==> src/rtl/i2c_accel_sequencer.sv <==
`timescale 1ns/1ps
`default_nettype none
// ============================================================================
// Module      : i2c_accel_sequencer
// Description : Drives the I2C byte engine to initialise the accelerometer,
//               then periodically reads X/Y/Z and publishes sample sets.
// Revision    : 1.0 - initial release
// ============================================================================
module i2c_accel_sequencer #(
   parameter logic [6:0]  DEV_ADDR   = 7'h53,
   parameter int unsigned SAMPLE_DIV = 500000,
   parameter int unsigned MAX_RETRY  = 3
) (
   input  logic        clk,
   input  logic        reset_n,
   input  logic        enable,
   output logic        cmd_valid,
   input  logic        cmd_ready,
   output logic [6:0]  cmd_dev_addr,
   output logic        cmd_rw,
   output logic [7:0]  cmd_reg,
   output logic [7:0]  cmd_wdata,
   input  logic        rsp_valid,
   input  logic        rsp_nack,
   input  logic [7:0]  rsp_rdata,
   output logic        sample_valid,
   output logic [15:0] accel_x,
   output logic [15:0] accel_y,
   output logic [15:0] accel_z,
   output logic        init_done,
   output logic        error,
   output logic [7:0]  nack_count
);

   localparam int c_TW = $clog2(SAMPLE_DIV + 1);
   localparam int c_RW = $clog2(MAX_RETRY + 2);
   localparam logic [c_TW-1:0] c_DIV_M1    = c_TW'(SAMPLE_DIV - 1);
   localparam logic [c_RW-1:0] c_MAX_RETRY = c_RW'(MAX_RETRY);

   typedef enum logic [2:0] {
      S_IDLE        = 3'd0,
      S_INIT_ISSUE  = 3'd1,
      S_INIT_WAIT   = 3'd2,
      S_PERIOD_WAIT = 3'd3,
      S_READ_ISSUE  = 3'd4,
      S_READ_WAIT   = 3'd5,
      S_PUBLISH     = 3'd6,
      S_ERROR       = 3'd7
   } state_t;

   state_t            r_state, w_state_nxt;
   logic [2:0]        r_idx, w_idx_nxt;
   logic [c_RW-1:0]   r_retry, w_retry_nxt;
   logic [c_TW-1:0]   r_timer, w_timer_nxt;
   logic [7:0]        r_buf [0:4];
   logic [15:0]       r_accel_x, r_accel_y, r_accel_z;
   logic              r_init_done, w_init_done_nxt;
   logic              r_error, w_error_nxt;
   logic [7:0]        r_nack_cnt;
   logic              w_nack_inc, w_buf_we, w_pub, w_burst_start;
   logic              w_timer_due;

   assign w_timer_due = (r_timer >= c_DIV_M1);

   always_comb begin
      w_state_nxt     = r_state;
      w_idx_nxt       = r_idx;
      w_retry_nxt     = r_retry;
      w_timer_nxt     = (r_timer == {c_TW{1'b1}}) ? r_timer : r_timer + c_TW'(1);
      w_init_done_nxt = r_init_done;
      w_error_nxt     = r_error;
      w_nack_inc      = 1'b0;
      w_buf_we        = 1'b0;
      w_pub           = 1'b0;
      w_burst_start   = 1'b0;
      case (r_state)
         S_IDLE: begin
            if (enable) begin
               w_idx_nxt   = 3'd0;
               w_retry_nxt = '0;
               if (r_init_done) begin
                  w_state_nxt   = S_READ_ISSUE;
                  w_burst_start = 1'b1;
               end else begin
                  w_state_nxt = S_INIT_ISSUE;
               end
            end
         end
         S_INIT_ISSUE: if (cmd_ready) w_state_nxt = S_INIT_WAIT;
         S_READ_ISSUE: if (cmd_ready) w_state_nxt = S_READ_WAIT;
         S_INIT_WAIT, S_READ_WAIT: begin
            if (rsp_valid) begin
               if (rsp_nack) begin
                  w_nack_inc = 1'b1;
                  if (r_retry < c_MAX_RETRY) begin
                     w_retry_nxt = r_retry + c_RW'(1);
                     // A dropped enable abandons the retry and parks in IDLE.
                     if (!enable)
                        w_state_nxt = S_IDLE;
                     else
                        w_state_nxt = (r_state == S_INIT_WAIT) ? S_INIT_ISSUE : S_READ_ISSUE;
                  end else begin
                     w_error_nxt = 1'b1;
                     w_state_nxt = S_ERROR;
                  end
               end else begin
                  w_retry_nxt = '0;
                  if (r_state == S_INIT_WAIT) begin
                     if (r_idx == 3'd2) begin
                        w_init_done_nxt = 1'b1;
                        w_idx_nxt       = 3'd0;
                        if (enable) begin
                           w_state_nxt   = S_READ_ISSUE;
                           w_burst_start = 1'b1;
                        end else begin
                           w_state_nxt = S_IDLE;
                        end
                     end else begin
                        w_idx_nxt   = r_idx + 3'd1;
                        w_state_nxt = enable ? S_INIT_ISSUE : S_IDLE;
                     end
                  end else begin
                     w_buf_we = 1'b1;
                     if (!enable) begin
                        w_state_nxt = S_IDLE;
                     end else if (r_idx == 3'd5) begin
                        w_pub       = 1'b1;
                        w_idx_nxt   = 3'd0;
                        w_state_nxt = S_PUBLISH;
                     end else begin
                        w_idx_nxt   = r_idx + 3'd1;
                        w_state_nxt = S_READ_ISSUE;
                     end
                  end
               end
            end
         end
         S_PUBLISH: begin
            // An overrun burst restarts straight away instead of waiting.
            if (enable && w_timer_due) begin
               w_state_nxt   = S_READ_ISSUE;
               w_burst_start = 1'b1;
            end else begin
               w_state_nxt = S_PERIOD_WAIT;
            end
         end
         S_PERIOD_WAIT: begin
            if (!enable) begin
               w_state_nxt = S_IDLE;
            end else if (w_timer_due) begin
               w_state_nxt   = S_READ_ISSUE;
               w_burst_start = 1'b1;
            end
         end
         S_ERROR: begin
            if (!enable) begin
               w_state_nxt     = S_IDLE;
               w_error_nxt     = 1'b0;
               w_init_done_nxt = 1'b0;
            end
         end
         default: w_state_nxt = S_IDLE;
      endcase
      if (w_burst_start) w_timer_nxt = '0;
   end

   always_ff @(posedge clk or negedge reset_n) begin
      if (!reset_n) begin
         r_state     <= S_IDLE;
         r_idx       <= 3'd0;
         r_retry     <= '0;
         r_timer     <= '0;
         r_init_done <= 1'b0;
         r_error     <= 1'b0;
         r_nack_cnt  <= 8'd0;
         r_accel_x   <= 16'd0;
         r_accel_y   <= 16'd0;
         r_accel_z   <= 16'd0;
         for (int i = 0; i < 5; i++) r_buf[i] <= 8'd0;
      end else begin
         r_state     <= w_state_nxt;
         r_idx       <= w_idx_nxt;
         r_retry     <= w_retry_nxt;
         r_timer     <= w_timer_nxt;
         r_init_done <= w_init_done_nxt;
         r_error     <= w_error_nxt;
         if (w_nack_inc && (r_nack_cnt != 8'hFF))
            r_nack_cnt <= r_nack_cnt + 8'd1;
         if (w_buf_we && (r_idx < 3'd5))
            r_buf[r_idx] <= rsp_rdata;
         // Last byte bypasses the shadow buffer so all axes land together.
         if (w_pub) begin
            r_accel_x <= {r_buf[1], r_buf[0]};
            r_accel_y <= {r_buf[3], r_buf[2]};
            r_accel_z <= {rsp_rdata, r_buf[4]};
         end
      end
   end

   always_comb begin
      cmd_valid    = 1'b0;
      cmd_dev_addr = 7'd0;
      cmd_rw       = 1'b0;
      cmd_reg      = 8'd0;
      cmd_wdata    = 8'd0;
      case (r_state)
         S_INIT_ISSUE: begin
            cmd_valid    = 1'b1;
            cmd_dev_addr = DEV_ADDR;
            case (r_idx)
               3'd0:    begin cmd_reg = 8'h2C; cmd_wdata = 8'h0A; end
               3'd1:    begin cmd_reg = 8'h31; cmd_wdata = 8'h0B; end
               default: begin cmd_reg = 8'h2D; cmd_wdata = 8'h08; end
            endcase
         end
         S_READ_ISSUE: begin
            cmd_valid    = 1'b1;
            cmd_dev_addr = DEV_ADDR;
            cmd_rw       = 1'b1;
            cmd_reg      = 8'h32 + {5'd0, r_idx};
         end
         default: ;
      endcase
   end

   assign sample_valid = (r_state == S_PUBLISH);
   assign accel_x      = r_accel_x;
   assign accel_y      = r_accel_y;
   assign accel_z      = r_accel_z;
   assign init_done    = r_init_done;
   assign error        = r_error;
   assign nack_count   = r_nack_cnt;

endmodule
`default_nettype wire
==> config.mk <==
export PLATFORM = asap7
export DESIGN_NAME = i2c_accel_sequencer
export DESIGN_NICKNAME = d
export VERILOG_FILES = /design/src/rtl/i2c_accel_sequencer.sv
export SDC_FILE = /design/constraint.sdc
export NUM_CORES = 1
export LEC_CHECK = 0
export ABC_CLOCK_PERIOD_IN_PS = 584
export BUFFER_PORTS_ARGS = -buffer_cell BUFx3_ASAP7_75t_R
export CAP_MARGIN = 30
export CELL_PAD_IN_SITES_DETAIL_PLACEMENT = 0
export CELL_PAD_IN_SITES_GLOBAL_PLACEMENT = 2
export CORE_ASPECT_RATIO = 0.75
export CORE_MARGIN = 1.5
export CORE_UTILIZATION = 39
export CORNER = WC
export CTS_CLUSTER_SIZE = 24
export DETAILED_ROUTE_END_ITERATION = 10
export HOLD_SLACK_MARGIN = 10.0
export PLACE_DENSITY = 0.9
export SYNTH_ARGS = -nofsm -noshare
export SYNTH_HDL_FRONTEND = slang
export SYNTH_SLANG_ARGS = --single-unit
==> constraint.sdc <==
# times in ps, capacitances in fF
create_clock -name clk -period 584 [get_ports clk]
set_clock_uncertainty 20 [all_clocks]
set_input_delay 29.2 -clock clk [delete_from_list [all_inputs] [get_ports clk]]
set_output_delay 29.2 -clock clk [all_outputs]
set_load 2 [all_outputs]
; Word level (Yosys, flattened, before mapping)
; Cells that the tools add are included.
; Widths: inputs -> output; s select.
[classes]
reduce_logical = 15
bitwise = 1
eq_ne = 26
n_lt_le_gt_ge = 5
n_addsub = 5
muxes = 78
[op_table]
columns = operator, count
row1 = $mux 3, 27
row2 = $bwmux 40, 1
row3 = $mux 19, 2
row4 = $mux 1, 34
row5 = $demux 8 s3, 1
row6 = $ne 2x2->1 const B, 11
row7 = $pmux 3 s7, 1
row8 = $add 19x1->19 const B, 1
row9 = $eq 19x19->1 const B, 1
row10 = $ge 19x19->1 const B, 1
row11 = $eq 3x3->1 const B, 5
row12 = $pmux 7 s2, 1
row13 = $pmux 3 s2, 2
row14 = $reduce_and 6->1, 2
row15 = $pmux 5 s2, 1
row16 = $reduce_and 5->1, 2
row17 = $eq 3x2->1 const B, 3
row18 = $ne 3x3->1 const B, 3
row19 = $add 8x1->8 const B, 1
row20 = $mux 8, 1
row21 = $ne 8x8->1 const B, 1
row22 = $add 6x3->7 const A, 1
row23 = $mux 7, 1
row24 = $add 3x1->3 const B, 2
row25 = other kinds (16), 24
[totals]
out_inout_bits = 84
regBits = 126
input_bits = 14
elab_cells = 145

; Depth between registers and ports, before layout
; Gate-level depths: netlist of the first run.
[logic_depth]
depth_word = 7
depth_mapped = 8
ltp_nobuf = 6

; Least setup slack after synthesis of the first run
; OpenSTA, ideal clock, no wires.
[synth_path]
kind = reg2reg
startpoint = register r_timer[3]
endpoint = register r_timer[13]
setup_ps = 33.9
required_time_ps = 530.1
n_path_buf = 0
stages_incl_launch_ff = 7
period_less_slack_ps = 534.5
slack_ps = 49.5
arrival_ps = 480.6
path_cell_list = DFFASRHQNx1 > OR5x1 > OR4x2 > AO21x1 > OR4x1 > XOR2x2 > AND2x2
[synth_via]
elab_chain_len = 5
word_cells_on_any_way = 11
cone_classes = 1 x add/sub / 1 x order compare / 2 x eq/ne / 6 x mux / 1 x reduce/logical
[synth_rtl]
columns = item, line_no
row1 = "start, declared", 54  ; logic [c_TW-1:0] r_timer, w_timer_nxt;
row2 = "start signal, assigned", 184  ; r_timer <= w_timer_nxt;
row3 = $ge 19x19->1, 63  ; assign w_timer_due = (r_timer >= c_DIV_M1);
row4 = $mux 1 or $logic_and 1x1->1 (tied branches), "150, 140"
row5 = $mux 1 (on tied branches), "148, 140"
row6 = $pmux 1 s4, 76  ; case (r_state)
row7 = $ne 2x2->1 (no line) or $mux 19 (tied branches), --
; Several ways; a longest one is shown, not always the timed one. The select of a mux whose other input is x is not followed.
; A chain may end at the register's enable or synchronous reset.

; Final worst setup path of the first run
[layout_path]
startpoint = register r_state[0]
endpoint = output cmd_reg[0]
[layout_via]
elab_chain_len = 2
word_cells_on_any_way = 3
cone_classes = 2 x eq/ne / 1 x mux
[layout_rtl]
columns = item, line_no
row1 = "start, declared", 51  ; state_t r_state, w_state_nxt;
row2 = "start signal, assigned", 181  ; r_state <= w_state_nxt;
row3 = $eq 3x3->1 or $eq 3x1->1 (tied branches), 206  ; case (r_state)
row4 = $pmux 7 s2 *, 206
row5 = "end, declared", 21  ; output logic [7:0] cmd_reg,
; Mark *: on every way between the ends. The rest lies on a longest branch, timed or not.

==> results of run 1 <==
-- state kept, by name (all words and copies together) (netlist names) --
register and cells:
r_state 3, r_timer 19, r_retry 3, accel_z 16
r_idx 3, init_done 1, r_buf 40, accel_x 16
error 1, accel_y 16, nack_count 8
-- timing repair --
action | CTS | global route
hold buffers | 48 | 0
setup endpoints to repair | 1 | 2
setup buffers | 1 | 2
endpoints found under the hold margin | 130 | 0
-- cells by family (layout without fill, tap and decap cells) --
family                 after synthesis  count (layout)  share of synthesized area
AO/OA/AOI/OAI                      155             155                      0.174
XOR/XNOR                             9               9                     0.0158
buffers and inverters              132             277                     0.0833
flip-flops                         126             126                      0.516
other                                2             136                   0.000945
AND/OR/NAND/NOR                    209             209                      0.210
-- power breakdown --
| part | total (mW) | internal [mW] | switching, mW |
|---|---|---|---|
| Clock | 0.210 | 0.113 | 0.0972 |
| Sequential | 0.223 | 0.192 | 0.0299 |
| Combinational | 0.229 | 0.116 | 0.112 |
-- synthesized netlist by cell type, drive strengths merged --
cell type | number | area, um2
OR5 | 8 | 0.962
XOR2 | 4 | 0.656
NOR2 | 34 | 3.09
AND2 | 24 | 2.16
OR3 | 12 | 1.05
AO221 | 3 | 0.437
OAI21 | 11 | 1.28
AOI211 | 1 | 0.175
AND3 | 23 | 2.01
NAND3 | 2 | 0.321
OR4 | 7 | 0.773
OA22 | 2 | 0.292
TIEHI | 1 | 0.0437
DFFASRHQN | 126 | 47.8
XNOR2 | 5 | 0.802
TIELO | 1 | 0.0437
AND5 | 3 | 0.350
OA21 | 68 | 6.94
AO21 | 49 | 4.29
BUF | 54 | 4.30
OR2 | 7 | 0.642
OA211 | 8 | 0.933
AO32 | 5 | 0.583
AND4 | 7 | 0.714
AOI21 | 4 | 0.467
INV | 78 | 3.41
NAND2 | 80 | 7.00
AO22 | 2 | 0.262
NOR3 | 2 | 0.321
AO31 | 2 | 0.467
-- per-layer routing --
| metal | vias up | global-route usage |
|---|---|---|
| M7 | - | 0 |
| M6 | 0 | 0 |
| M5 | 0 | 0.0190 |
| M4 | 74 | 0.0193 |
| M3 | 341 | 0.130 |
| M2 | 3689 | 0.168 |
| M1 | 2457 | - |
-- cell usage in the layout, fill, tap and decap left out, types with 3 or more instances in the layout --
master        count
OR2x2             6
INVx6             4
XOR2x2            3
BUFx6f            3
XNOR2x2           5
TIELOx1          10
AND4x1            7
NOR2x1           32
NAND2x1          80
INVx4             4
AND5x1            3
INVx1            77
AOI21x1           4
AO32x1            5
AND3x1           23
BUFx10           17
DFFASRHQNx1     126
OR5x1             6
TIEHIx1         126
OAI21x1          11
OR4x2             4
AND2x2           23
OA211x2           8
OA21x2           68
CKINVDCx5p33      3
OR3x1            12
AO221x1           3
OR4x1             3
BUFx2            76
AO21x1           49
BUFx3            86
-- cell type report --
class	count	area [um2]	share of cell area
tap	96	2.80	0.0240
timing repair buffer	167	13.8	0.118
inverter	78	3.43	0.0294
multi-input combinational	373	37.0	0.317
clock inverter	14	2.35	0.0201
sequential	126	47.8	0.410
clock buffer	18	3.57	0.0306
tie	136	5.95	0.0510
-- per-stage QoR --
step	power, mW	worst slack [ps]
finish	0.662	28.1
global route	0.686	6.89
CTS	0.663	14.7
detailed placement	0.445	49.3
global placement	0.445	51.4
floorplan	0.408	49.5
-- how the worst min path moves through the flow --
stage / start / endpoint / slack [ps] / cells after the start
floorplan: reset_n / accel_x[0] / -19 / 0
global placement: rsp_rdata[7] / r_buf[7] / 54 / 2
detailed placement: rsp_rdata[7] / r_buf[7] / 56 / 2
CTS: rsp_rdata[2] / r_buf[2] / 11 / 5
global route: rsp_rdata[2] / r_buf[2] / 10 / 5
finish: rsp_rdata[2] / r_buf[2] / 14 / 5
-- worst max-delay path: stages, from the launching register on --
cell and delay [ps]:
DFFASRHQNx1 122, BUFx2 65, AND3x1 66, OR2x2 57, AO22x1 42, BUFx3 30
==> results.md, run 1 <==
* Status: completed
* Worst hold slack at 14.0 ps
* Register area share after synthesis at 0.516
* Placed insts at 925
* Max Used Layer: M5
* # rows at 48
* Detailed Place HPWL at 1330 um
* Min Clock Period, post-route at 556 ps
* Mapped cell area at 92.5 um2
* R2R Setup Slk at 39 ps
* Worst Path Required at 535 ps
* Yosys reg bits at 126
* Slew @ Worst Pin at 221 ps
* Synth cell types at 39
* Sink Count at 126
* Share of cells above drive strength 1 at 0.359
* R2r endpoint: r_timer[6]
* Final hold vios at 0
* Fin. max-slew vios at 0
* DR pass1 iterations at 4
* Power per cell area at 5670 mW/mm2
* Setup TNS at 0 ps
* Reg-to-reg startpoint: r_timer[14]
* Core ar. at 230 um2
* Number of remaining DRC errors at 0
* Nature of the critical path endpoint: output port
* Clock Path Buffers at 2
* # nets final at 913
* H-tree depth at 4
* Total number of vias at 6561
* Post-route cell area at 117 um2
* Max Freq at 1800 MHz
* Clk Latency, worst-skew pair at 124 ps
* TritonCTS clock tree: done
* GPL Wtd Cong at 0.528
* Final setup violation count at 0
* Critical Path AT at 507 ps
* Crit path to: cmd_reg[0]
* M2 WL at 821 um
* Tcrit/Tclk final at 0.952
* Crit start category: register
* Number of global-route vias before repair at 5773
* M3 wire len at 898 um
* Fin cells at 1008
* Leak at 1320 nW
* Worst setup path start: r_state[0]
* Synth Instances at 633
* Register-to-Register Path Depth at 6
* # fillers at 1228
* Final core occ at 0.507
* Max FO, Critical Path at 8
* Pin count of the biggest net entering global routing at 71
* DR vias/cell at 6.51
* CTS buffer count at 17
* Total die area at 340 um2
* Initial Util at 0.402
* Diode count at 0
* Clk slew on worst S/H paths at 25 ps
* Drt wl/cell at 1.91 um
* Total GRT Usage at 0.0687
* Warnings from Yosys at 1
* Root Driver: BUFx4
* Remaining antenna violation count after routing at 0
* VDD IR-drop max at 1.56 mV
* Num ports at 98
* Routed WL at 1930 um
* # port buffers at 87
* Layout area overhead at 26.0%
* Synthesized area per cell at 0.146 um2
* GRT overflow at 0
* RSZ-0062 raised after global routing: no
* Horiz. Die Dim at 20.8 um
* Max transition margin at 0.309
* Cell Area, Placed at 107 um2
* Maxcap violations at 0
* Die height at 16.3 um
* Hold Crit Class: input port to register
* M4 WL at 145 um
* Detailed Route Iter0 Violations at 185
* First-pass GRT wire length at 2970 um
* Setup CP Type: register to output port
Power figures use the tool's default switching activity.
==> inputs of run 2 (changes only) <==
--- a/config.mk
+++ b/config.mk
@@ -20,2 +20,3 @@
 export PLACE_DENSITY = 0.9
+export SKIP_LAST_GASP = 1
 export SYNTH_ARGS = -nofsm -noshare
==> constraint.sdc (replaced) <==
# times in ps, capacitances in fF
create_clock -name clk -period 584 [get_ports clk]
set_clock_uncertainty 20 [all_clocks]
set_input_delay 58.4 -clock clk [delete_from_list [all_inputs] [get_ports clk]]
set_output_delay 58.4 -clock clk [all_outputs]
set_load 2 [all_outputs]
==> run 2 against run 1 <==
Cell count is 1.8% lower. Register-to-register slack is essentially flat. Critical path depth increased by 1. Setup slack got worse by 4.3 ps. Maximum frequency shrank 0.77%. Power is 0.29% lower. Critical path type unchanged.
==> results.md, run 2 (synthesized netlist as in run 1, its figures left out) <==
* Status: completed (unchanged)
* Max transition margin at 0.323 (was 0.309)
* Commonest non-fill, non-tap cells in the layout: DFFASRHQNx1 (126), TIEHIx1 (126), BUFx3 (86) (unchanged)
* Combinational fraction of design power at 0.343 (was 0.346)
* Final setup violation count at 0 (unchanged)
* Diode count at 0 (unchanged)
* Setup ws final at 23.8 ps (was 28.1 ps)
* Register-to-Register Path Depth at 6 (unchanged)
* Max Freq at 1790 MHz (was 1800 MHz)
* # port buffers at 87 (unchanged)
* Power per cell area at 5750 mW/mm2 (was 5670 mW/mm2)
* GR M2 Demand/Resource at 0.170 (was 0.168)
* Worst hold slack at 14.5 ps (was 14.0 ps)
* Slew @ Worst Pin at 217 ps (was 221 ps)
* Num ports at 98 (unchanged)
* Clock Path Buffers at 2 (unchanged)
* Reg-to-reg startpoint: r_timer[14] (unchanged)
* Fin. max-slew vios at 0 (unchanged)
* Internal power at 0.431 mW (was 0.421 mW)
* Drt wl/cell at 1.90 um (was 1.91 um)
* H-tree depth at 4 (unchanged)
* Largest reg by FF count: r_buf (unchanged)
* Critical Path AT at 482 ps (was 507 ps)
* WHS Path Cells at 4 (was 5)
* Critical-path top delay cell: DFFASRHQNx1 (unchanged)
* M4 GRT Util at 0.0199 (was 0.0193)
* Sw power at 0.228 mW (was 0.239 mW)
* Total GRT Usage at 0.0677 (was 0.0687)
* Post-route cell area at 115 um2 (was 117 um2)
* Max FO, Critical Path at 14 (was 8)
* Final hold vios at 0 (unchanged)
* VDD IR-drop max at 2.00 mV (was 1.56 mV)
* GPL Wtd Cong at 0.532 (was 0.528)
* Root Driver: BUFx4 (unchanged)
* Routed WL at 1880 um (was 1930 um)
* CTS buffer count at 17 (unchanged)
* CP peak stage delay at 97 ps (was 122 ps)
* Fin cells at 990 (was 1008)
* CP Depth at 6 (was 5)
* Tcrit/Tclk final at 0.959 (was 0.952)
* # rows at 48 (unchanged)
* Hold_sp: rsp_rdata[3] (was rsp_rdata[2])
* DR pass1 iterations at 2 (was 4)
* GRT overflow at 0 (unchanged)
* R2R Setup Slk at 37 ps (was 39 ps)
* Crit start category: register (unchanged)
* Min Clock Period, post-route at 560 ps (was 556 ps)
* Total die area at 340 um2 (unchanged)
* Gr busiest metal: M2 (unchanged)
* Placed insts at 925 (unchanged)
* Largest regs: r_buf (40), r_timer (19) (unchanged)
* Register share of total power at 0.336 (about the same)
* Pin count of the biggest net entering global routing at 74 (was 71)
* Bufs and invs on worst path at 3 (was 2)
* Share of cells above drive strength 1 at 0.347 (was 0.359)
* Layout area overhead at 24.1% (was 26.0%)
* Detailed Place HPWL at 1320 um (was 1330 um)
* Core ar. at 230 um2 (unchanged)
* Setup TNS at 0 ps (unchanged)
* First-pass GRT wire length at 2950 um (was 2970 um)
* GR Layer Usage M3 at 0.124 (was 0.130)
* Number of global-route vias before repair at 5585 (was 5773)
* Leak at 1300 nW (was 1320 nW)
* Cell family with most CP delay: buffers and inverters (was simple AND/OR/NAND/NOR gates)
* Number of remaining DRC errors at 0 (unchanged)
* Total Power at 0.660 mW (was 0.662 mW)
* # nets final at 895 (was 913)
* Horiz. Die Dim at 20.8 um (unchanged)
* Remaining antenna violation count after routing at 0 (unchanged)
* Sw frac at 0.345 (was 0.362)
* Max reg flops at 40 (unchanged)
* Nature of the critical path endpoint: output port (unchanged)
* DR vias/cell at 6.56 (was 6.51)
* Setup WS pre-CTS at 44.7 ps (was 49.3 ps)
* R2r endpoint: r_timer[6] (unchanged)
* Total number of vias at 6491 (was 6561)
* Clk Latency, worst-skew pair at 124 ps (about the same)
* Hold Crit Class: input port to register (unchanged)
* Final core occ at 0.499 (was 0.507)
* Maxcap violations at 0 (unchanged)
* Initial Util at 0.402 (unchanged)
* Cell Area, Placed at 107 um2 (unchanged)
* Crit-path cells: BUFx4f > INVx1 > AND3x2 > OR2x2 > AO22x1 > BUFx3 (was BUFx2 > AND3x1 > OR2x2 > AO22x1 > BUFx3)
* Worst Hold Path EP: r_buf[35] (was r_buf[2])
* Die height at 16.3 um (unchanged)
* # fillers at 1242 (was 1228)
* Clock group share of total power at 0.321 (was 0.317)
* TritonCTS clock tree: done (unchanged)
* Clk slew on worst S/H paths at 23 ps (was 25 ps)
* Detailed Route Iter0 Violations at 161 (was 185)
* Worst Path Required at 506 ps (was 535 ps)
* Sink Count at 126 (unchanged)
* Setup CP Type: register to output port (unchanged)
==> run 2: changes by cell type in the layout (fill, tap and decap cells not counted), sizes merged <==
| cell | delta |
|---|---|
| INV | -2 |
| CKINVDC | -3 |
| BUF | -13 |
==> run 2: worst max-delay path by stage <==
| stage | to | slack [ps] | from |
|---|---|---|---|
| final | cmd_reg[0] | 24 | r_state[2] |
| after floorplan | r_timer[13] | 49 | r_timer[3] |
| after CTS | cmd_reg[0] | 10 | r_state[2] |
| after detailed placement | r_timer[6] | 45 | r_timer[14] |
| after global routing | cmd_reg[0] | -0.03 | r_state[2] |
| after global placement | r_timer[6] | 54 | r_timer[2] |
==> run 2: cell type report <==
type                    instances  area (um2)  share of cell area
flip-flops and latches        126        47.8               0.416
multi-input cells             373        37.0               0.322
repair buffers                149        12.5               0.109
tie cells                     136        5.95              0.0518
clock buffers                  23        4.27              0.0372
inverters                      78        3.43              0.0298
well taps                      96        2.80              0.0244
clock inverters                 9        1.11             0.00965
==> run 2: timing repair <==
| item | 4_1_cts | 5_1_grt |
|---|---|---|
| setup buffers | 1 | 1 |
| pin swaps | 0 | 0 |
| endpoints found under the hold margin | 127 | 12 |
| endpoints found under the setup margin | 3 | 1 |
| hold buffers | 26 | 5 |
==> run 2: power groups by stage <==
| stage | logic [mW] | clock network [mW] | registers, mW |
|---|---|---|---|
| 2_1_floorplan | 0.188 | 0 | 0.220 |
| 3_3_place_gp | 0.220 | 0 | 0.225 |
| 3_5_place_dp | 0.220 | 0 | 0.225 |
| 4_1_cts | 0.225 | 0.215 | 0.222 |
| 5_1_grt | 0.239 | 0.223 | 0.224 |
| 6_report | 0.226 | 0.212 | 0.221 |
==> run 2: worst min-delay path, cell delays in order <==
cell and delay, ps:
BUFx2 24, BUFx3 25, BUFx2 38, AO21x1 35
==> run 2: layer usage <==
| metal | part of all wire | routed length (um) |
|---|---|---|
| M2 | 0.43 | 804 |
| M3 | 0.46 | 864 |
| M4 | 0.082 | 154 |
| M5 | 0.031 | 59 |
| M6 | 0 | 0 |
| M7 | 0 | 0 |
